This run uses the ASAP7 PDK with modified .lib files. The gates' delay, capacitance and power values were changed, so the results differ from those of the original ASAP7. The other PDK files (.lef, .gds, wire RC) are unchanged.

<file path="src/rtl/alu_req_arbiter_if.sv">
// Requester, response and ALU-side signals shared by alu_req_arbiter and its environment.
// slave = arbiter side; master = requesters plus the ALU instance.
interface alu_req_arbiter_if #(
  parameter int WIDTH = 6
);
  logic             a_req_valid;
  logic             b_req_valid;
  logic             a_req_ready;
  logic             b_req_ready;
  logic [WIDTH-1:0] a_x;
  logic [WIDTH-1:0] a_y;
  logic [WIDTH-1:0] b_x;
  logic [WIDTH-1:0] b_y;
  logic [2:0]       a_fxn;
  logic [2:0]       b_fxn;
  logic             a_rsp_valid;
  logic             b_rsp_valid;
  logic             a_rsp_ready;
  logic             b_rsp_ready;
  logic [WIDTH-1:0] rsp_result;
  logic             rsp_overflow;
  logic             rsp_cout;
  logic [WIDTH-1:0] alu_x;
  logic [WIDTH-1:0] alu_y;
  logic [2:0]       alu_fxn;
  logic [WIDTH-1:0] alu_sum;
  logic             alu_overflow;
  logic             alu_cout;
  logic             busy;

  modport slave (
    input  a_req_valid, b_req_valid, a_x, a_y, b_x, b_y, a_fxn, b_fxn,
    input  a_rsp_ready, b_rsp_ready, alu_sum, alu_overflow, alu_cout,
    output a_req_ready, b_req_ready, a_rsp_valid, b_rsp_valid,
    output rsp_result, rsp_overflow, rsp_cout, alu_x, alu_y, alu_fxn, busy
  );

  modport master (
    output a_req_valid, b_req_valid, a_x, a_y, b_x, b_y, a_fxn, b_fxn,
    output a_rsp_ready, b_rsp_ready, alu_sum, alu_overflow, alu_cout,
    input  a_req_ready, b_req_ready, a_rsp_valid, b_rsp_valid,
    input  rsp_result, rsp_overflow, rsp_cout, alu_x, alu_y, alu_fxn, busy
  );
endinterface

</file>
<file path="src/rtl/alu_req_arbiter.sv">
// Two-port round-robin arbiter/sequencer in front of a shared combinational ALU.
// Define ALU_ARB_STATS_EN to add saturating operation/overflow counter ports.
module alu_req_arbiter #(
  parameter int WIDTH = 6
) (
  input  logic       clk,
  input  logic       rst_n,
  alu_req_arbiter_if.slave bus
`ifdef ALU_ARB_STATS_EN
  ,
  output logic [7:0] stat_a_ops,
  output logic [7:0] stat_b_ops,
  output logic [7:0] stat_ovf
`endif
);

  typedef enum logic [1:0] {S_IDLE, S_EXEC, S_RESP} state_t;

  localparam int NP = 2;  // port 0 = A, port 1 = B

  state_t           state_reg, state_next;
  logic             owner_reg, owner_next;
  logic             last_grant_reg, last_grant_next;
  logic [WIDTH-1:0] alu_x_reg, alu_y_reg;
  logic [2:0]       alu_fxn_reg;
  logic [WIDTH-1:0] rsp_result_reg;
  logic             rsp_overflow_reg, rsp_cout_reg;

  logic [NP-1:0]    req_valid, req_ready, rsp_valid, rsp_ready;
  logic [WIDTH-1:0] op_x [NP];
  logic [WIDTH-1:0] op_y [NP];
  logic [2:0]       op_fxn [NP];
  logic             win;
  logic             load_op, cap_rsp;

  assign req_valid = {bus.b_req_valid, bus.a_req_valid};
  assign rsp_ready = {bus.b_rsp_ready, bus.a_rsp_ready};
  assign op_x[0]   = bus.a_x;
  assign op_x[1]   = bus.b_x;
  assign op_y[0]   = bus.a_y;
  assign op_y[1]   = bus.b_y;
  assign op_fxn[0] = bus.a_fxn;
  assign op_fxn[1] = bus.b_fxn;

  // Under contention the port that did not win last time goes first.
  always_comb begin
    win = req_valid[1];
    if (req_valid == 2'b11) begin
      win = ~last_grant_reg;
    end
  end

  always_comb begin
    state_next      = state_reg;
    owner_next      = owner_reg;
    last_grant_next = last_grant_reg;
    req_ready       = '0;
    load_op         = 1'b0;
    cap_rsp         = 1'b0;
    case (state_reg)
      S_IDLE: begin
        if (|req_valid) begin
          req_ready[win]  = 1'b1;
          owner_next      = win;
          last_grant_next = win;
          load_op         = 1'b1;
          state_next      = S_EXEC;
        end
      end
      S_EXEC: begin
        cap_rsp    = 1'b1;
        state_next = S_RESP;
      end
      S_RESP: begin
        if (rsp_ready[owner_reg]) begin
          state_next = S_IDLE;
        end
      end
      default: state_next = S_IDLE;
    endcase
  end

  always_ff @(posedge clk or negedge rst_n) begin
    if (!rst_n) begin
      state_reg        <= S_IDLE;
      owner_reg        <= 1'b0;
      last_grant_reg   <= 1'b1;
      alu_x_reg        <= '0;
      alu_y_reg        <= '0;
      alu_fxn_reg      <= '0;
      rsp_result_reg   <= '0;
      rsp_overflow_reg <= 1'b0;
      rsp_cout_reg     <= 1'b0;
    end else begin
      state_reg      <= state_next;
      owner_reg      <= owner_next;
      last_grant_reg <= last_grant_next;
      if (load_op) begin
        alu_x_reg   <= op_x[win];
        alu_y_reg   <= op_y[win];
        alu_fxn_reg <= op_fxn[win];
      end
      if (cap_rsp) begin
        rsp_result_reg   <= bus.alu_sum;
        rsp_overflow_reg <= bus.alu_overflow;
        rsp_cout_reg     <= bus.alu_cout;
      end
    end
  end

  genvar gi;
  generate
    for (gi = 0; gi < NP; gi++) begin : g_port
      assign rsp_valid[gi] = (state_reg == S_RESP) && (owner_reg == 1'(gi));
    end
  endgenerate

  assign bus.a_req_ready  = req_ready[0];
  assign bus.b_req_ready  = req_ready[1];
  assign bus.a_rsp_valid  = rsp_valid[0];
  assign bus.b_rsp_valid  = rsp_valid[1];
  assign bus.rsp_result   = rsp_result_reg;
  assign bus.rsp_overflow = rsp_overflow_reg;
  assign bus.rsp_cout     = rsp_cout_reg;
  assign bus.alu_x        = alu_x_reg;
  assign bus.alu_y        = alu_y_reg;
  assign bus.alu_fxn      = alu_fxn_reg;
  assign bus.busy         = (state_reg != S_IDLE);

`ifdef ALU_ARB_STATS_EN
  logic [7:0] stat_a_reg, stat_b_reg, stat_ovf_reg;

  always_ff @(posedge clk or negedge rst_n) begin
    if (!rst_n) begin
      stat_a_reg   <= '0;
      stat_b_reg   <= '0;
      stat_ovf_reg <= '0;
    end else begin
      if (req_ready[0] && (stat_a_reg != 8'hFF)) stat_a_reg <= stat_a_reg + 8'd1;
      if (req_ready[1] && (stat_b_reg != 8'hFF)) stat_b_reg <= stat_b_reg + 8'd1;
      if (cap_rsp && bus.alu_overflow && (stat_ovf_reg != 8'hFF)) begin
        stat_ovf_reg <= stat_ovf_reg + 8'd1;
      end
    end
  end

  assign stat_a_ops = stat_a_reg;
  assign stat_b_ops = stat_b_reg;
  assign stat_ovf   = stat_ovf_reg;
`endif

endmodule

</file>
<file path="src/flat_wrapper.sv">
// flat-port wrapper written by rule: the top's interface ports become plain ports
module alu_req_arbiter_flat 
#(
  parameter int WIDTH = 6
)
  (clk, rst_n, bus_a_req_valid, bus_b_req_valid, bus_a_x, bus_a_y, bus_b_x, bus_b_y, bus_a_fxn, bus_b_fxn, bus_a_rsp_ready, bus_b_rsp_ready, bus_alu_sum, bus_alu_overflow, bus_alu_cout, bus_a_req_ready, bus_b_req_ready, bus_a_rsp_valid, bus_b_rsp_valid, bus_rsp_result, bus_rsp_overflow, bus_rsp_cout, bus_alu_x, bus_alu_y, bus_alu_fxn, bus_busy);
  alu_req_arbiter_if #(.WIDTH(WIDTH)) bus_i ();
  input  logic clk;
  input  logic rst_n;
  input wire logic [$bits(bus_i.a_req_valid)-1:0] bus_a_req_valid;
  input wire logic [$bits(bus_i.b_req_valid)-1:0] bus_b_req_valid;
  input wire logic [$bits(bus_i.a_x)-1:0] bus_a_x;
  input wire logic [$bits(bus_i.a_y)-1:0] bus_a_y;
  input wire logic [$bits(bus_i.b_x)-1:0] bus_b_x;
  input wire logic [$bits(bus_i.b_y)-1:0] bus_b_y;
  input wire logic [$bits(bus_i.a_fxn)-1:0] bus_a_fxn;
  input wire logic [$bits(bus_i.b_fxn)-1:0] bus_b_fxn;
  input wire logic [$bits(bus_i.a_rsp_ready)-1:0] bus_a_rsp_ready;
  input wire logic [$bits(bus_i.b_rsp_ready)-1:0] bus_b_rsp_ready;
  input wire logic [$bits(bus_i.alu_sum)-1:0] bus_alu_sum;
  input wire logic [$bits(bus_i.alu_overflow)-1:0] bus_alu_overflow;
  input wire logic [$bits(bus_i.alu_cout)-1:0] bus_alu_cout;
  output wire logic [$bits(bus_i.a_req_ready)-1:0] bus_a_req_ready;
  output wire logic [$bits(bus_i.b_req_ready)-1:0] bus_b_req_ready;
  output wire logic [$bits(bus_i.a_rsp_valid)-1:0] bus_a_rsp_valid;
  output wire logic [$bits(bus_i.b_rsp_valid)-1:0] bus_b_rsp_valid;
  output wire logic [$bits(bus_i.rsp_result)-1:0] bus_rsp_result;
  output wire logic [$bits(bus_i.rsp_overflow)-1:0] bus_rsp_overflow;
  output wire logic [$bits(bus_i.rsp_cout)-1:0] bus_rsp_cout;
  output wire logic [$bits(bus_i.alu_x)-1:0] bus_alu_x;
  output wire logic [$bits(bus_i.alu_y)-1:0] bus_alu_y;
  output wire logic [$bits(bus_i.alu_fxn)-1:0] bus_alu_fxn;
  output wire logic [$bits(bus_i.busy)-1:0] bus_busy;
  assign bus_i.a_req_valid = bus_a_req_valid;
  assign bus_i.b_req_valid = bus_b_req_valid;
  assign bus_i.a_x = bus_a_x;
  assign bus_i.a_y = bus_a_y;
  assign bus_i.b_x = bus_b_x;
  assign bus_i.b_y = bus_b_y;
  assign bus_i.a_fxn = bus_a_fxn;
  assign bus_i.b_fxn = bus_b_fxn;
  assign bus_i.a_rsp_ready = bus_a_rsp_ready;
  assign bus_i.b_rsp_ready = bus_b_rsp_ready;
  assign bus_i.alu_sum = bus_alu_sum;
  assign bus_i.alu_overflow = bus_alu_overflow;
  assign bus_i.alu_cout = bus_alu_cout;
  assign bus_a_req_ready = bus_i.a_req_ready;
  assign bus_b_req_ready = bus_i.b_req_ready;
  assign bus_a_rsp_valid = bus_i.a_rsp_valid;
  assign bus_b_rsp_valid = bus_i.b_rsp_valid;
  assign bus_rsp_result = bus_i.rsp_result;
  assign bus_rsp_overflow = bus_i.rsp_overflow;
  assign bus_rsp_cout = bus_i.rsp_cout;
  assign bus_alu_x = bus_i.alu_x;
  assign bus_alu_y = bus_i.alu_y;
  assign bus_alu_fxn = bus_i.alu_fxn;
  assign bus_busy = bus_i.busy;
  alu_req_arbiter #(.WIDTH(WIDTH)) u_core (.clk(clk), .rst_n(rst_n), .bus(bus_i));
endmodule
</file>
<file path="config.mk">
export PLATFORM = asap7
export DESIGN_NAME = alu_req_arbiter_flat
export DESIGN_NICKNAME = d
export VERILOG_FILES = /design/src/rtl/alu_req_arbiter_if.sv /design/src/rtl/alu_req_arbiter.sv /design/src/flat_wrapper.sv
export SDC_FILE = /design/constraint.sdc
export NUM_CORES = 1
export LEC_CHECK = 0
export BUFFER_PORTS_ARGS = -buffer_cell BUFx4_ASAP7_75t_R
export CAP_MARGIN = 20
export CORE_ASPECT_RATIO = 0.75
export CORE_MARGIN = 1
export CORE_UTILIZATION = 51
export CORNER = TC
export CTS_CLUSTER_DIAMETER = 25
export CTS_CLUSTER_SIZE = 14
export DETAILED_ROUTE_END_ITERATION = 8
export PLACE_DENSITY = 0.82
export SLEW_MARGIN = 20
export SYNTH_ARGS = -nofsm -noshare
export SYNTH_HDL_FRONTEND = slang
export SYNTH_SLANG_ARGS = --single-unit
export TC_NLDM_LIB_FILES = /design/modified/asap7sc7p5t_AO_RVT_TT_nldm_211120.lib /design/modified/asap7sc7p5t_INVBUF_RVT_TT_nldm_220122.lib /design/modified/asap7sc7p5t_OA_RVT_TT_nldm_211120.lib /design/modified/asap7sc7p5t_SIMPLE_RVT_TT_nldm_211120.lib /design/modified/asap7sc7p5t_SEQ_RVT_TT_nldm_220123.lib
</file>
<file path="constraint.sdc">
# times in ps, capacitances in fF
create_clock -name clk -period 326 [get_ports clk]
set_input_delay 48.9 -clock clk [delete_from_list [all_inputs] [get_ports clk]]
set_output_delay 48.9 -clock clk [all_outputs]
set_load 1 [all_outputs]
</file>
<file path="asap7_excerpts/config.mk">
# From asap7/config.mk (excerpt)
# The design's config.mk overrides what is set with ?=.
export DONT_USE_CELLS          = *x1p*_ASAP7* *xp*_ASAP7*
export DONT_USE_CELLS          += SDF* ICG*
export IO_PLACER_H             ?= M4
export IO_PLACER_V             ?= M5
export PLACE_DENSITY ?= 0.60
export MIN_ROUTING_LAYER       ?= M2
export MIN_CLK_ROUTING_LAYER   ?= M4
export MAX_ROUTING_LAYER       ?= M7
</file>
<file path="asap7_excerpts/tech.lef">
# From asap7/lef/asap7_tech_1x_201209.lef (excerpt)
LAYER M2
  TYPE ROUTING ;
  DIRECTION HORIZONTAL ;
  WIDTH 0.018 ;
  PITCH 0.045 0.036 ;
END M2
LAYER M3
  TYPE ROUTING ;
  DIRECTION VERTICAL ;
  PITCH 0.036 ;
  WIDTH 0.018 ;
END M3
LAYER M4
  TYPE ROUTING ;
  DIRECTION HORIZONTAL ;
  PITCH 0.048 ;
  WIDTH 0.024 ;
END M4
LAYER M5
  TYPE ROUTING ;
  DIRECTION VERTICAL ;
  PITCH 0.048 ;
  WIDTH 0.024 ;
END M5
LAYER M6
  TYPE ROUTING ;
  DIRECTION HORIZONTAL ;
  PITCH 0.064 ;
  WIDTH 0.032 ;
END M6
LAYER M7
  TYPE ROUTING ;
  DIRECTION VERTICAL ;
  PITCH 0.064 ;
  WIDTH 0.032 ;
  TYPE ROUTING ;
  DIRECTION VERTICAL ;
END M7
# From asap7/lef/asap7sc7p5t_28_R_1x_220121a.lef (excerpt)
SITE asap7sc7p5t
  CLASS CORE ;
  SIZE 0.054 BY 0.270 ;
END asap7sc7p5t
</file>
<file path="asap7_excerpts/setRC.tcl">
# From asap7/setRC.tcl (excerpt)
# kohm/um and fF/um, for estimates until the routed wires are extracted.
set_layer_rc -layer M2 -resistance 4.62311E-02 -capacitance 1.84542E-01
set_layer_rc -layer M3 -resistance 3.63251E-02 -capacitance 1.53955E-01
set_layer_rc -layer M4 -resistance 2.03083E-02 -capacitance 1.89434E-01
set_layer_rc -layer M5 -resistance 1.93005E-02 -capacitance 1.71593E-01
set_layer_rc -layer M6 -resistance 1.18619E-02 -capacitance 1.76146E-01
set_layer_rc -layer M7 -resistance 1.25311E-02 -capacitance 1.47030E-01
set_wire_rc -signal -resistance 3.23151E-02 -capacitance 1.73323E-01
set_wire_rc -clock -resistance 5.13971E-02 -capacitance 1.44549E-01
</file>
<file path="asap7_excerpts/modified/cells.lib">
/* modified .lib (not the original values) */
/* An excerpt, not the whole library; the values are the modified ones that the flow read. Cells:
   for some kinds of gate, the type with the most instances after synthesis of the first run. Some
   cells of the worst setup path after synthesis of the first run are included. Some of that path's
   arcs have their delay table, with only the index points near the path's slews and loads. Of an
   arc's conditions, only those that set its delay on the path are kept. The other tables are
   samples, cut to their first index points. Units and nominal conditions, the same in each file,
   are given once. Other cells, attributes and tables are omitted. */
/* /design/modified/asap7sc7p5t_AO_RVT_TT_nldm_211120.lib (modified) */
library (asap7sc7p5t_AO_RVT_TT_nldm_211120) {
  delay_model : table_lookup;
  capacitive_load_unit (1,ff);
  leakage_power_unit : "1pW";
  time_unit : "1ps";
  voltage_unit : "1V";
  nom_voltage : 0.7;
  lu_table_template (delay_template_7x7_x1) {
    variable_1 : input_net_transition;
    variable_2 : total_output_net_capacitance;
  }
  power_lut_template (power_template_7x7_x1) {
    variable_1 : input_transition_time;
    variable_2 : total_output_net_capacitance;
  }
  cell (AO21x1_ASAP7_75t_R) {
    area : 0.08748;
    leakage_power () {
      value : 95.8531;
    }
    pin (Y) {
      direction : output;
      function : "(A1 * A2) + (B)";
      max_capacitance : 46.08;
      timing () {
        related_pin : "A1";
        timing_sense : positive_unate;
        timing_type : combinational;
        cell_rise (delay_template_7x7_x1) {
          index_1 ("5, 10, 20");
          index_2 ("0.72, 1.44");
          values ( \
            "17.1651, 20.5341", \
            "18.3056, 21.6731", \
            "20.4007, 23.7717" \
          );
        }
      }
      internal_power () {
        related_pin : "B";
        when : "(!A1 * !A2)";
        rise_power (power_template_7x7_x1) {
          index_1 ("5, 10, 20");
          index_2 ("0.72, 1.44");
          values ( \
            "0.0626646, 0.0651781", \
            "0.0600854, 0.0624569", \
            "0.0575583, 0.059557" \
          );
        }
      }
    }
    pin (A1) {
      direction : input;
      capacitance : 0.505983;
      rise_capacitance : 0.505983;
      fall_capacitance : 0.498206;
    }
    pin (A2) {
      direction : input;
      capacitance : 0.518718;
      rise_capacitance : 0.518718;
      fall_capacitance : 0.518345;
    }
    pin (B) {
      direction : input;
      capacitance : 0.519371;
      rise_capacitance : 0.513704;
      fall_capacitance : 0.519371;
    }
  }
}
/* /design/modified/asap7sc7p5t_INVBUF_RVT_TT_nldm_220122.lib (modified) */
library (asap7sc7p5t_INVBUF_RVT_TT_nldm_211120) {
  lu_table_template (delay_template_7x7_x1) {
    variable_1 : input_net_transition;
    variable_2 : total_output_net_capacitance;
  }
  cell (BUFx2_ASAP7_75t_R) {
    area : 0.0729;
    leakage_power () {
      value : 141.883;
    }
    pin (Y) {
      direction : output;
      function : "A";
      max_capacitance : 92.16;
      timing () {
        related_pin : "A";
        timing_sense : positive_unate;
        timing_type : combinational;
        cell_rise (delay_template_7x7_x1) {
          index_1 ("5, 10, 20");
          index_2 ("1.44, 2.88, 5.76");
          values ( \
            "14.7396, 17.6254, 22.8257", \
            "16.2869, 19.112, 24.4076", \
            "19.0986, 21.9429, 27.1202" \
          );
        }
      }
    }
    pin (A) {
      direction : input;
      capacitance : 0.464823;
      rise_capacitance : 0.464823;
      fall_capacitance : 0.46478;
    }
  }
  cell (INVx1_ASAP7_75t_R) {
    area : 0.04374;
    leakage_power () {
      value : 27.1142;
    }
    pin (Y) {
      direction : output;
      function : "!A";
      max_capacitance : 46.08;
    }
    pin (A) {
      direction : input;
      capacitance : 0.452547;
      rise_capacitance : 0.452547;
      fall_capacitance : 0.452342;
    }
  }
  cell (INVx3_ASAP7_75t_R) {
    area : 0.0729;
    pin (Y) {
      direction : output;
      function : "!A";
      max_capacitance : 92.16;
      timing () {
        related_pin : "A";
        timing_sense : negative_unate;
        timing_type : combinational;
        cell_fall (delay_template_7x7_x1) {
          index_1 ("40, 80");
          index_2 ("2.88, 5.76");
          values ( \
            "9.58459, 13.1935", \
            "12.6224, 17.6424" \
          );
        }
      }
    }
    pin (A) {
      direction : input;
      capacitance : 1.28981;
      rise_capacitance : 1.28899;
      fall_capacitance : 1.28981;
    }
  }
}
/* /design/modified/asap7sc7p5t_OA_RVT_TT_nldm_211120.lib (modified) */
library (asap7sc7p5t_OA_RVT_TT_nldm_211120) {
  lu_table_template (delay_template_7x7_x1) {
    variable_1 : input_net_transition;
    variable_2 : total_output_net_capacitance;
  }
  cell (OA22x2_ASAP7_75t_R) {
    area : 0.1458;
    leakage_power () {
      value : 141.216;
    }
    pin (Y) {
      direction : output;
      function : "(A1 * B1) + (A1 * B2) + (A2 * B1) + (A2 * B2)";
      max_capacitance : 92.16;
    }
    pin (A1) {
      direction : input;
      capacitance : 0.519873;
      rise_capacitance : 0.513548;
      fall_capacitance : 0.519873;
    }
    pin (A2) {
      direction : input;
      capacitance : 0.55657;
      rise_capacitance : 0.55657;
      fall_capacitance : 0.556013;
    }
    pin (B1) {
      direction : input;
      capacitance : 0.475144;
      rise_capacitance : 0.475068;
      fall_capacitance : 0.475144;
    }
    pin (B2) {
      direction : input;
      capacitance : 0.526926;
      rise_capacitance : 0.526926;
      fall_capacitance : 0.520468;
    }
  }
  cell (OAI21x1_ASAP7_75t_R) {
    area : 0.11664;
    pin (Y) {
      direction : output;
      function : "(!A1 * !A2) + (!B)";
      max_capacitance : 46.08;
      timing () {
        related_pin : "B";
        timing_sense : negative_unate;
        timing_type : combinational;
        when : "(!A1 * A2)";
        cell_rise (delay_template_7x7_x1) {
          index_1 ("5, 10");
          index_2 ("5.76, 11.52");
          values ( \
            "11.322, 19.37", \
            "12.5832, 20.6924" \
          );
        }
      }
    }
    pin (A1) {
      direction : input;
      capacitance : 1.05678;
      rise_capacitance : 1.05678;
      fall_capacitance : 1.0422;
    }
    pin (A2) {
      direction : input;
      capacitance : 0.904872;
      rise_capacitance : 0.904872;
      fall_capacitance : 0.904801;
    }
    pin (B) {
      direction : input;
      capacitance : 1.18816;
      rise_capacitance : 1.18612;
      fall_capacitance : 1.18816;
    }
  }
}
/* /design/modified/asap7sc7p5t_SIMPLE_RVT_TT_nldm_211120.lib (modified) */
library (asap7sc7p5t_SIMPLE_RVT_TT_nldm_211120) {
  lu_table_template (delay_template_7x7_x1) {
    variable_1 : input_net_transition;
    variable_2 : total_output_net_capacitance;
  }
  power_lut_template (power_template_7x7_x1) {
    variable_1 : input_transition_time;
    variable_2 : total_output_net_capacitance;
  }
  cell (AND2x2_ASAP7_75t_R) {
    area : 0.08748;
    leakage_power () {
      value : 146.79;
    }
    pin (Y) {
      direction : output;
      function : "(A * B)";
      max_capacitance : 92.16;
      internal_power () {
        related_pin : "B";
        rise_power (power_template_7x7_x1) {
          index_1 ("5, 10, 20");
          index_2 ("1.44, 2.88");
          values ( \
            "0.14358, 0.15008", \
            "0.140806, 0.147235", \
            "0.135811, 0.139542" \
          );
        }
      }
    }
    pin (A) {
      direction : input;
      capacitance : 0.531659;
      rise_capacitance : 0.531659;
      fall_capacitance : 0.517113;
    }
    pin (B) {
      direction : input;
      capacitance : 0.578954;
      rise_capacitance : 0.578627;
      fall_capacitance : 0.578954;
    }
  }
  cell (AND2x6_ASAP7_75t_R) {
    area : 0.17496;
    pin (Y) {
      direction : output;
      function : "(A * B)";
      max_capacitance : 368.64;
      timing () {
        related_pin : "A";
        timing_sense : positive_unate;
        timing_type : combinational;
        cell_fall (delay_template_7x7_x1) {
          index_1 ("5, 10, 20, 40");
          index_2 ("5.76, 11.52");
          values ( \
            "21.0421, 24.6126", \
            "22.5443, 26.1101", \
            "25.7985, 29.3448", \
            "31.8661, 35.4387" \
          );
        }
      }
    }
    pin (A) {
      direction : input;
      capacitance : 1.12538;
      rise_capacitance : 1.12538;
      fall_capacitance : 1.09936;
    }
    pin (B) {
      direction : input;
      capacitance : 1.08473;
      rise_capacitance : 1.08402;
      fall_capacitance : 1.08473;
    }
  }
  cell (NOR2x1_ASAP7_75t_R) {
    area : 0.08748;
    leakage_power () {
      value : 73.0359;
    }
    pin (Y) {
      direction : output;
      function : "(!A * !B)";
      max_capacitance : 46.08;
      timing () {
        related_pin : "A";
        timing_sense : negative_unate;
        timing_type : combinational;
        cell_rise (delay_template_7x7_x1) {
          index_1 ("5, 10");
          index_2 ("0.72, 1.44, 2.88");
          values ( \
            "8.35653, 10.8827, 15.8593", \
            "9.71036, 12.2565, 17.2589" \
          );
        }
      }
    }
    pin (A) {
      direction : input;
      capacitance : 0.801088;
      rise_capacitance : 0.770994;
      fall_capacitance : 0.801088;
    }
    pin (B) {
      direction : input;
      capacitance : 0.813744;
      rise_capacitance : 0.813744;
      fall_capacitance : 0.811768;
    }
  }
  cell (OR2x2_ASAP7_75t_R) {
    area : 0.08748;
    leakage_power () {
      value : 133.666;
    }
    pin (Y) {
      direction : output;
      function : "(A) + (B)";
      max_capacitance : 92.16;
      timing () {
        related_pin : "A";
        timing_sense : positive_unate;
        timing_type : combinational;
        cell_rise (delay_template_7x7_x1) {
          index_1 ("5, 10");
          index_2 ("1.44, 2.88, 5.76");
          values ( \
            "15.8866, 18.7834, 23.9654", \
            "17.4014, 20.3119, 25.4963" \
          );
        }
      }
    }
    pin (A) {
      direction : input;
      capacitance : 0.425642;
      rise_capacitance : 0.416185;
      fall_capacitance : 0.425642;
    }
    pin (B) {
      direction : input;
      capacitance : 0.437442;
      rise_capacitance : 0.437442;
      fall_capacitance : 0.43643;
    }
  }
  cell (TIEHIx1_ASAP7_75t_R) {
    area : 0.04374;
    leakage_power () {
      value : 0.920675;
    }
    pin (H) {
      direction : output;
      function : "1";
    }
  }
}
/* /design/modified/asap7sc7p5t_SEQ_RVT_TT_nldm_220123.lib (modified) */
library (asap7sc7p5t_SEQ_RVT_TT_nldm_220123) {
  lu_table_template (delay_template_7x7) {
    variable_1 : input_net_transition;
    variable_2 : total_output_net_capacitance;
  }
  power_lut_template (passive_power_template_7x1) {
    variable_1 : input_transition_time;
  }
  cell (DFFASRHQNx1_ASAP7_75t_R) {
    area : 0.37908;
    leakage_power () {
      value : 225.073;
    }
    pin (QN) {
      direction : output;
      function : "IQN";
      max_capacitance : 46.08;
      timing () {
        related_pin : "CLK";
        timing_sense : non_unate;
        timing_type : rising_edge;
        cell_fall (delay_template_7x7) {
          index_1 ("5, 10");
          index_2 ("2.88, 5.76, 11.52");
          values ( \
            "51.7564, 62.0969, 78.7402", \
            "53.088, 63.4284, 80.0754" \
          );
        }
      }
    }
    pin (CLK) {
      direction : input;
      capacitance : 0.370319;
      rise_capacitance : 0.370319;
      fall_capacitance : 0.368877;
      internal_power () {
        when : "(!D * !RESETN * !SETN * !QN)";
        rise_power (passive_power_template_7x1) {
          index_1 ("5, 10");
          values ( \
            "0.173559, 0.17167" \
          );
        }
      }
    }
    pin (D) {
      direction : input;
      capacitance : 0.449343;
      rise_capacitance : 0.449343;
      fall_capacitance : 0.447004;
    }
    pin (RESETN) {
      direction : input;
      capacitance : 0.591832;
      rise_capacitance : 0.591832;
      fall_capacitance : 0.589859;
    }
    pin (SETN) {
      direction : input;
      capacitance : 0.86356;
      rise_capacitance : 0.861792;
      fall_capacitance : 0.86356;
    }
    ff (IQN,IQNN) {
      clear : "!SETN";
      clocked_on : "CLK";
      next_state : "!D";
      preset : "!RESETN";
    }
  }
}
</file>
# results with the modified .lib
* Yosys cells after proc, flatten, opt, wreduce, memory -nomap -nowiden
Cells that the tools add are included.
** Storage, ports and cells
- Register bits :: 27
- Latch bits :: 0
- Bits in writable memories :: 0
- ROM bits :: 0
- Bits of input ports :: 44
- Output and inout port bits :: 28
- Memories :: 0
** Operators by class
- Add/subtract/negate cells :: 0
- $mul :: 0
- Div/mod/pow operators :: 0
- Order comparisons :: 4
- Equal/unequal tests :: 5
- Shifts and indexed selects :: 0
- Mux-type cells :: 22
- Bitwise gates (word level) :: 3
- Reductions and logical operators :: 8
** Operator list (number)
- $mux W6 :: 6
- $mux W3 :: 3
- $mux W2 :: 4
- $mux W1 :: 7
- $pmux W2 S3 :: 1
- $eq A2 B2 Y1 const B :: 2
- $lt A1 B2 Y1 const B :: 2
- $ne A2 B1 Y1 const B :: 2
- $reduce_and A2 Y1 :: 2
- $logic_and A1 B1 Y1 :: 3
- $eq A2 B1 Y1 const B :: 1
- $ge A2 B2 Y1 const B :: 1
- $logic_not A2 Y1 :: 1
- $not A1 Y1 :: 2
- $not A1 Y2 :: 1
- $reduce_bool A2 Y1 :: 1
- $reduce_or A2 Y1 :: 1
- $demux W1 S1 :: 1
- $ge A1 B1 Y1 const B :: 1

* Logic depth before layout (Yosys ltp)
Gate-level depths: netlist of the first run.
- Word-level depth :: 8
- Gate-level depth with buffers :: 5
- Gate-level depth less buffers :: 5

* Least setup slack after synthesis of the first run
Ideal clock, no wire load.
- Path type :: reg2out
- From :: register u_core.state_reg[0]
- To :: output bus_a_req_ready
- Arrival time :: 126.3 ps
- Required time :: 277.1 ps
- Setup slack :: 150.8 ps
- Cell stages (with the launch flop) :: 5
- Buffers on the path :: 0
- Cells stage by stage :: DFFASRHQNx1 > AND2x4 > OAI21x1 > INVx3 > AND2x6
** On the way
- Word-level cells in the longest chain between the ends :: 2
** Ends and longest elaborated chain
- start, declared :: RTL line alu_req_arbiter.sv:21 : state_t state_reg, state_next;
- start signal, assigned :: RTL line alu_req_arbiter.sv:95 : state_reg <= state_next;
- $logic_not A2 Y1 :: RTL line alu_req_arbiter.sv:60 : case (state_reg)
- $mux W2 :: RTL line alu_req_arbiter.sv:60
- end, declared :: RTL line flat_wrapper.sv:23 : output wire logic [$bits(bus_i.a_req_ready)-1:0] bus_a_req_ready;
No other way between the ends.

* Worst setup path in the final report of the first run
Ends and elaborated chain as after synthesis.

* Cells and area after synthesis of the first run, for the excerpt's cell types
** Cells by type
- INVx1 :: number 28, area 1.225 um^2
- DFFASRHQNx1 :: number 27, area 10.235 um^2
- AND2x2 :: number 17, area 1.487 um^2
- AO21x1 :: number 17, area 1.487 um^2
- NOR2x1 :: number 9, area 0.787 um^2
- OA22x2 :: number 6, area 0.875 um^2
- OAI21x1 :: number 3, area 0.350 um^2
- BUFx2 :: number 2, area 0.146 um^2
- AND2x6 :: number 1, area 0.175 um^2
- OR2x2 :: number 1, area 0.087 um^2
- INVx3 :: number 1, area 0.073 um^2
- TIEHIx1 :: number 1, area 0.044 um^2
- types not in the excerpt (5) :: number 14, area 2.012 um^2
- total :: number 127, area 18.983 um^2

* Slew, load and delay along the worst setup path after synthesis of the first run
Ideal clock, no wire load.
** Start of the path
- Path type :: reg2out
- Clock arrival at the launching flip-flop :: 0.0 ps
** Arcs
- DFFASRHQNx1 :: timing arc CLK to QN, edges rise to fall, input slew 0.0 ps, fanout 5, load capacitance 3.72 fF, arc delay 53.4 ps, output arrival 53.4 ps
- AND2x4 :: timing arc A to Y, edges fall to fall, input slew 33.5 ps, fanout 3, load capacitance 2.16 fF, arc delay 24.5 ps, output arrival 77.9 ps
- OAI21x1 :: timing arc B to Y, edges fall to rise, input slew 7.9 ps, fanout 9, load capacitance 6.38 fF, arc delay 12.9 ps, output arrival 90.9 ps
- INVx3 :: timing arc A to Y, edges rise to fall, input slew 43.1 ps, fanout 8, load capacitance 4.88 fF, arc delay 12.4 ps, output arrival 103.3 ps
- AND2x6 :: timing arc A to Y, edges fall to fall, input slew 13.8 ps, fanout 10, load capacitance 4.58 fF, arc delay 23.1 ps, output arrival 126.3 ps
** End of the path
- Arrival time :: 126.3 ps
- Required time :: 277.1 ps
- Setup slack :: 150.8 ps

# results with the modified .lib
==> results of run 1 <==
==> worst max-delay path, cell delays in order (launching register included) <==
cell         delay [ps]
DFFASRHQNx1          62
AND2x4               26
OAI21x1               7
INVx3                 9
AND2x6               23
BUFx4                23
==> synthesized netlist by cell type, drive strengths merged <==
library cell	n	share of area, %
TIEHI	1	0.23
INV	29	6.8
AO21	17	7.8
OAI21	3	1.8
DFFASRHQN	27	54
OR2	1	0.46
NOR2	9	4.1
OA22	6	4.6
AND2	19	9.5
OA21	1	0.54
AO221	9	7.6
AND3	2	0.92
BUF	3	1.5
==> cell families (layout without fill, tap and decap cells) <==
kind of cell,after synthesis,after routing
AND/OR/NAND/NOR,31,31
buffers and inverters,32,105
other,1,27
flip-flops,27,27
AO/OA/AOI/OAI,36,36
==> power by group <==
part	internal [µW]	switching [µW]
clock	9.49	22.6
combinational	150	115
sequential	110	21.4
==> stage by stage <==
stage / worst slack (ps) / utilization (%)
3_3_place_gp: 124 / 79.1
4_1_cts: 85.3 / 79.8
6_report: 85.8 / 79.8
2_1_floorplan: 151 / -
3_5_place_dp: 121 / 79.1
5_1_grt: 78.0 / 79.8
==> cell usage in the layout (no fill, tap or decap) <==
master	synthesis	routed
BUFx3	0	1
OR2x2	1	1
AO221x2	9	9
INVx3	1	1
OA22x2	6	6
INVx1	28	29
OA21x2	1	1
BUFx4	0	71
TIEHIx1	1	27
AO21x1	17	17
AND2x2	17	17
AND2x6	1	1
AND3x1	2	2
BUFx2	2	3
OAI21x1	3	3
DFFASRHQNx1	27	27
NOR2x1	9	9
AND2x4	1	1
==> per-layer routing <==
layer	wire, µm	vias to the layer above
M1	-	580
M2	128	772
M3	196	122
M4	57	44
M5	34	0
M6	0	0
M7	0	-
==> final timing paths <==
| check | from | cells past startpoint | slack (ps) | endpoint |
|---|---|---|---|---|
| max in group asynchronous | rst_n | 1 | 282 | u_core.last_grant_reg |
| min in group clk | bus_a_req_valid | 3 | 32 | u_core.state_reg[0] |
| hold reg to reg | u_core.bus.alu_x[3] | 2 | 49 | u_core.bus.alu_x[3] |
| setup / recovery | u_core.state_reg[0] | 5 | 86 | bus_a_req_ready |
| setup reg to reg | u_core.state_reg[0] | 5 | 145 | u_core.bus.alu_y[2] |
| hold / removal | rst_n | 1 | 13 | u_core.bus.alu_fxn[2] |
==> final cells by class <==
type,instances,area (µm²),area share [%]
Sequential cell,27,10.2,35.9
Clock buffer,3,0.219,0.766
Inverter,29,1.30,4.55
Timing Repair Buffer,72,7.33,25.7
Multi-Input combinational cell,67,7.12,24.9
Clock inverter,1,0.0437,0.153
Tap cell,38,1.11,3.88
Tie cell,27,1.18,4.14
==> results.py, run 1 <==
metrics = {
    "clocking": {
        "clk_pin_slew_ps": 31,
        "tritoncts": "built",
        "clk_path_buf_depth": 2,
        "cts_hold_buffers": 0,
        "cts_setup_buffers": 0,
        "numCtsBuffers": 3,
        "root_buffer": "BUFx2",
        "clock_latency_ps": 39,
        "cts_sinks": 27,
        "post_cts_resized": 0,
        "htree_levels": 1,
    },
    "sta": {
        "fin_crit_ps": 240,
        "fin_worst_skew_ps": 3.52,
        "fmax_mhz": 4160,
        "tightest_slew_ps": 109,
        "finalSetupViolations": 0,
        "rsz0062_at_grt": "no",
        "relSlewSlack_pct": 65.9,
        "finalMaxSlewViolations": 0,
        "setup_tns_ps": 0,
        "whs_ps": 13.3,
        "min_period_over_period_pct": 73.7,
        "hold_viol_final": 0,
    },
    "logic_synthesis": {
        "yosys.area_share.adder_pct": 0,
        "yosysWarnings": 1,
        "synth_seq_cells": 27,
        "ys_types": 17,
        "synth-compound-area-share_pct": 22.4,
        "synth-xor-area-share_pct": 0,
        "postSynthCellCount": 127,
        "synth_area_um2": 19.0,
        "yosys.area_share.simple_pct": 15.1,
        "yosysSeqAreaShare_pct": 53.9,
        "synth_comb_area_leader": "compound AO/OA/AOI/OAI gates",
        "postSynthAreaPerCell_um2": 0.149,
    },
    "final_layout": {
        "final_area_um2": 28.5,
        "layout.nets": 271,
        "num-fill-cells": 186,
        "fin_cells": 264,
        "areaGrowthSynthToFinish_pct": 50.3,
        "n_antenna_cell": 0,
        "layout-drive-gt1-share_pct": 49.6,
    },
    "grt": {
        "grt_pass1_wl_um": 691,
        "grt.overflow.total": 0,
        "use_m4_pct": 4.84,
        "use_m3_pct": 16.9,
        "grt_pass1_vias": 1620,
        "grt_max_degree": 28,
        "m2_usage_pct": 16.0,
        "top_usage_layer": "M3",
        "track_usage_pct": 8.37,
    },
    "floorplan": {
        "rows": 19,
        "dieArea_um2": 65.9,
        "die-width_um": 9.04,
        "die_y_um": 7.28,
        "initial_core_util_pct": 53.1,
        "io_pins": 72,
        "coreArea_um2": 35.7,
    },
    "setup_path": {
        "cp-start-kind": "flip-flop",
        "path_max_fanout": 10,
        "criticalPathCategory": "reg2out",
        "critPathRequiredTime_ps": 277,
        "crit_arrival_ps": 191,
        "endpoint_kind": "primary output",
    },
    "routing": {
        "drc": 0,
        "first_pass_iters": 3,
        "wl_per_cell_um": 1.58,
        "vias_per_cell": 5.75,
        "drtIter0Drc": 54,
        "antenna_left": 0,
        "routed-via-count": 1518,
        "wirelength_um": 416,
    },
    "power_and_ir_drop": {
        "ir_drop_mv": 5.14,
        "power_uw": 429,
        "cellPowerDensity_nw_per_um2": 15000,
        "total_leakage_power_uw": 0.0185,
    },
    "placement": {
        "dp_hpwl_um": 351,
        "port_buffers": 71,
        "gp_congestion": 0.539,
        "place_inst": 260,
        "placed_area_um2": 28.3,
    },
    "flow_run": {
        "max-cap-violations": 0,
    },
    "run_status": {
        "status": "complete, no violations",
    },
    "min_path": {
        "holdCritPathClass": "in2async",
    },
}
No activity file was read; power rests on OpenSTA's default activity.
==> run 2, diff against run 1 <==
ABC_AREA = 1   (was default)
CORE_UTILIZATION = 45   (was 51)
PLACE_DENSITY = 0.73   (was 0.82)
clock period = 198 ps   (was 326 ps; I/O delays follow)
# results with the modified .lib
==> run 2 against run 1 <==
Against the previous run:
- total power grew 78%
- sequential share of layout area shrank 6.0 points
- register-to-register slack lost 140 ps
- non-clock buffer count grew 7
- critical path type unchanged
- largest power group unchanged
- first-iteration DRC count shrank 57%
- clock power grew 70%
- critical path depth shrank 1
==> results.py, run 2 <==
metrics = {
    "logic_synthesis": {
        "async_reset_ff_share_pct": 100,
        "yosys-top-cells-area": "DFFASRHQNx1 43%, NOR2x1 18%, INVx1 10%",
        "synth_seq_cells": 27,
        "synth_common_cells": "57 x INVx1, 50 x NOR2x1, 27 x DFFASRHQNx1, 17 x OAI21x1, 16 x NAND2x1",
        "synth_top_cell_by_area": "DFFASRHQNx1",
        "ys_types": 17,
        "synth_top_area_share_pct": 43.0,
        "synth_area_um2": 23.8,
        "synthFlopType": "DFFASRHQNx1",
        "yosysWarnings": 1,
        "postSynthAreaPerCell_um2": 0.119,
        "yosysMostFrequentCell": "INVx1",
        "yosysSeqAreaShare_pct": 43.0,
        "postSynthCellCount": 200,
    },
    "sta": {
        "min_period_over_period_pct": 98.1,
        "relSlewSlack_pct": 80.7,
        "setup_tns_ps": 0,
        "fin_crit_ps": 194,
        "tightest_slew_ps": 61.9,
        "finalSetupViolations": 0,
        "rsz0062_at_grt": "yes",
        "fin_worst_skew_ps": 2.07,
        "hold_viol_final": 0,
        "setup_ws_ps": 3.76,
        "fmax_mhz": 5150,
        "finalMaxSlewViolations": 0,
    },
    "setup_path": {
        "r2r_end": "u_core.owner_reg",
        "path_max_fanout": 3,
        "critPathRequiredTime_ps": 168,
        "r2r-start": "u_core.state_reg[0]",
        "criticalPathCategory": "reg2out",
        "rrSetupSlack_ps": 8,
        "cp-start-kind": "flip-flop",
        "endpoint_kind": "primary output",
        "crit_arrival_ps": 165,
        "r2r_cells": 6,
    },
    "clocking": {
        "htree_levels": 1,
        "tritoncts": "built",
        "clk_pin_slew_ps": 30,
        "root_buffer": "BUFx2",
        "clock_latency_ps": 39,
        "cts_sinks": 27,
        "clk_path_buf_depth": 2,
        "numCtsBuffers": 3,
    },
    "floorplan": {
        "dieArea_um2": 86.3,
        "die-width_um": 10.4,
        "coreArea_um2": 52.0,
        "die_y_um": 8.30,
        "initial_core_util_pct": 45.8,
        "io_pins": 72,
        "rows": 23,
    },
    "grt": {
        "grt.overflow.total": 0,
        "grt_max_degree": 28,
        "grt_pass1_vias": 1750,
        "grt_pass1_wl_um": 775,
        "track_usage_pct": 6.89,
    },
    "routing": {
        "routed-via-count": 1758,
        "vias_per_cell": 5.04,
        "drc": 0,
        "wl_per_cell_um": 1.31,
        "antenna_left": 0,
        "wirelength_um": 456,
        "first_pass_iters": 2,
        "drtIter0Drc": 23,
    },
    "power_and_ir_drop": {
        "cellPowerDensity_nw_per_um2": 22300,
        "ir_drop_mv": 7.56,
        "total_leakage_power_uw": 0.0218,
        "power_uw": 763,
    },
    "placement": {
        "dp_hpwl_um": 365,
        "pre_cts_ws_ps": 30.0,
        "gp_congestion": 0.525,
        "port_buffers": 71,
    },
    "flow_run": {
        "max-cap-violations": 0,
    },
    "final_layout": {
        "layout-drive-gt1-share_pct": 30.7,
        "layout.nets": 348,
        "final_common_cell": "BUFx4",
        "layout_common_cells": "68 x BUFx4, 57 x INVx1, 47 x NOR2x1, 27 x DFFASRHQNx1, 27 x TIEHIx1",
        "n_antenna_cell": 0,
        "areaGrowthSynthToFinish_pct": 43.6,
        "final_util_pct": 65.8,
    },
    "min_path": {
        "holdCritPathClass": "in2async",
    },
    "run_status": {
        "status": "complete, no violations",
    },
}
[run 2: cell types whose count changed in the layout (fill, tap and decap cells not counted), moves of 6 or more]
cell and delta:
AND2x2 -17, INVx1 +28, OAI21x1 +14, AO221x2 -9, AO21x1 -6, OA22x2 -6, NAND2x1 +16, NOR2x1 +38
AND3x1 +6
[run 2: worst max path at each step]
| stage | from | end | slack [ps] | cells past startpoint |
|---|---|---|---|---|
| 3_5_place_dp | u_core.state_reg[1] | u_core.last_grant_reg | 30 | 5 |
| 4_1_cts | u_core.state_reg[1] | bus_b_rsp_valid | 2 | 4 |
| 5_1_grt | u_core.state_reg[0] | bus_a_req_ready | -3 | 5 |
| 3_3_place_gp | u_core.state_reg[0] | bus_b_rsp_valid | 32 | 4 |
| 2_1_floorplan | u_core.state_reg[1] | bus_a_req_ready | 50 | 5 |
| 6_report | u_core.state_reg[1] | bus_b_rsp_valid | 4 | 4 |
[run 2: layout make-up]
type                       instances  area, µm²
fill                             277       17.8
sequential                        27       10.2
multi-input combinational        106       10.2
timing repair buffer              79       8.21
inverter                          60       2.78
tap                               46       1.34
tie                               27       1.18
clock buffer                       3      0.219
clock inverter                     1     0.0437
[run 2: per-stage QoR]
stage / cell area [µm²] / std cells / hold WS, ps
2_1_floorplan: 25.0 / 226 / 9.17
3_3_place_gp: 33.1 / 341 / 43.4
3_5_place_dp: 33.1 / 341 / 44.3
4_1_cts: 33.8 / 348 / 7.87
5_1_grt: 34.2 / 349 / 7.89
6_report: 34.2 / 349 / 8.59
[run 2: repair_timing]
item                       4_1_cts  5_1_grt
hold endpoints to repair        26        0
setup buffers                    2        1
hold buffers                     1        0
pin swaps                        2        2
gates resized for setup          9        7
setup endpoints to repair        3        8
[run 2: kinds of logic after synthesis]
group	after synthesis	share of synthesized area [%]
flops	27	43.0
compound gates	28	12.4
buf+inv	66	15.1
simple gates	78	29.4
other cells	1	0.184
[run 2: critical path, cell delays in order, from the launching register on]
cell	delay, ps
DFFASRHQNx1	59
BUFx6f	20
OR2x6	23
NOR2x2	9
BUFx6f	13
[run 2: power by group]
group          total, µW  leakage [µW]  switching (µW)  internal, µW
registers            203       0.00357            27.9           175
logic                505        0.0180             265           241
clock network       54.5      0.000226            38.8          15.6
total                763        0.0218             331           431
[run 2: routing by layer]
metal	wire, µm	share of wire (%)	global-route usage, %	up-vias
M4	56	12	3.90	36
M1	-	-	-	747
M5	33	7.2	2.51	0
M3	182	40	12.1	119
M6	0	0	0	0
M2	183	40	15.6	856
M7	0	0	0	-
==> run 3, diff against run 2 <==
CORE_UTILIZATION = 54   (was 45)
PLACE_DENSITY = 0.83   (was 0.73)
clock period = 240 ps   (was 198 ps; I/O delays follow)
# results with the modified .lib
==> run 3 against run 2 <==
Against the previous run:
- highest routed layer unchanged
- largest cell class unchanged
- via count decreased by 2.6%
- combinational power is 24% lower
- global-route usage is 0.75 points higher
- utilization up 11 points
- sequential share of layout area increased by 0.91 points
==> results.py, run 3 (synthesis gave the netlist of run 2 again) <==
metrics = {
    "floorplan": {
        "io_pins": 72,
        "die_y_um": 7.75,
        "dieArea_um2": 75.0,
        "coreArea_um2": 43.2,
        "die-width_um": 9.67,
        "rows": 21,
        "initial_core_util_pct": 55.2,
    },
    "power_and_ir_drop": {
        "power_uw": 596,
        "ir_drop_mv": 5.61,
        "cellPowerDensity_nw_per_um2": 17900,
        "total_leakage_power_uw": 0.0204,
    },
    "clocking": {
        "tritoncts": "built",
        "numCtsBuffers": 3,
        "post_cts_resized": 0,
        "clk_pin_slew_ps": 33,
        "cts_sinks": 27,
        "clock_latency_ps": 41,
        "htree_levels": 1,
        "root_buffer": "BUFx2",
        "clk_path_buf_depth": 2,
    },
    "routing": {
        "wl_per_cell_um": 1.26,
        "antenna_left": 0,
        "drc": 0,
        "first_pass_iters": 2,
        "routed-wl-m4_um": 65,
        "route.m3.wl_um": 186,
        "drtIter0Drc": 34,
        "wirelength_um": 428,
        "wl_m2_um": 142,
        "vias_per_cell": 5.02,
        "routed-via-count": 1712,
    },
    "setup_path": {
        "critPathRequiredTime_ps": 204,
        "r2r-start": "u_core.state_reg[0]",
        "crit_start": "u_core.state_reg[0]",
        "crit_arrival_ps": 185,
        "endpoint_kind": "primary output",
        "path_max_fanout": 10,
        "criticalPathCategory": "reg2out",
        "cp-start-kind": "flip-flop",
    },
    "grt": {
        "track_usage_pct": 7.64,
        "grt_pass1_wl_um": 717,
        "grt.overflow.total": 0,
        "grt_pass1_vias": 1712,
        "grt_max_degree": 28,
    },
    "final_layout": {
        "num-fill-cells": 230,
        "n_antenna_cell": 0,
        "layout.nets": 344,
        "areaGrowthSynthToFinish_pct": 39.4,
        "layout-drive-gt1-share_pct": 28.4,
        "layout_common_cells": "71 x BUFx4, 58 x INVx1, 50 x NOR2x1, 27 x DFFASRHQNx1, 27 x TIEHIx1",
        "final_common_cell": "BUFx4",
        "fin_cells": 341,
        "final_util_pct": 76.9,
    },
    "placement": {
        "gp_congestion": 0.523,
        "dp_hpwl_um": 354,
        "port_buffers": 71,
        "place_inst": 336,
    },
    "sta": {
        "finalMaxSlewViolations": 0,
        "fin_worst_skew_ps": 3.43,
        "min_period_over_period_pct": 92.1,
        "finalSetupViolations": 0,
        "relSlewSlack_pct": 81.7,
        "fin_crit_ps": 221,
        "fmax_mhz": 4520,
        "rsz0062_at_grt": "no",
        "setup_tns_ps": 0,
        "tightest_slew_ps": 58.4,
        "hold_viol_final": 0,
    },
    "run_status": {
        "status": "complete, no violations",
    },
    "flow_run": {
        "max-cap-violations": 0,
    },
    "min_path": {
        "holdCritPathClass": "in2async",
    },
}
==> run 3: critical path, cell delays in order (launching register included) <==
cell and delay [ps]:
DFFASRHQNx1 57, INVx1 27, OR2x2 29, NOR2x1 9
BUFx4 23
==> run 3: power by group <==
group          internal (µW)  switching (µW)
Combinational            177             209
Sequential               144            20.7
Clock                   12.9            32.8
Total                    334             262
==> run 3: metrics by stage <==
| stage | instance area, µm² | hold slack (ps) | worst slack, ps |
|---|---|---|---|
| global route | 33.2 | 13.1 | 10.8 |
| finish | 33.2 | 11.7 | 19.0 |
| detailed placement | 32.9 | 49.0 | 67.5 |
| CTS | 33.1 | 0.340 | 18.5 |
| floorplan | 25.0 | 15.5 | 85.6 |
| global placement | 32.9 | 48.7 | 69.5 |
==> run 3: repair_timing <==
item                      in CTS  in global routing
hold endpoints to repair       0                  1
setup buffers                  0                  0
hold buffers                   0                  1
==> run 3: path summary, 6_finish.rpt <==
kind / slack (ps) / cells after the start / to
worst max register to register: 64 / 6 / u_core.bus.alu_fxn[0]
worst min register to register: 49 / 3 / u_core.bus.alu_fxn[1]
min in group clk: 21 / 3 / u_core.state_reg[0]
max in group asynchronous: 198 / 2 / u_core.last_grant_reg
worst max-delay path: 19 / 4 / bus_b_rsp_valid
worst min-delay path: 12 / 2 / u_core.owner_reg
==> run 3: area by class of cell <==
type                       instances  area, µm²  share of cell area (%)
sequential                        27       10.2                    30.8
multi-input combinational        106       9.94                    29.9
timing repair buffer              75       7.64                    23.0
inverter                          60       2.73                    8.21
tap                               42       1.22                    3.69
tie                               27       1.18                    3.56
clock buffer                       3      0.219                   0.658
clock inverter                     1     0.0437                   0.132
==> run 3: metal layers <==
| metal | part of all wire (%) | GRT usage [%] | vias up |
|---|---|---|---|
| M2 | 33 | 16.0 | 824 |
| M1 | - | - | 739 |
| M6 | 0 | 0 | 0 |
| M7 | 0 | 0 | - |
| M4 | 15 | 4.83 | 43 |
| M5 | 7.9 | 3.25 | 0 |
| M3 | 43 | 14.0 | 106 |
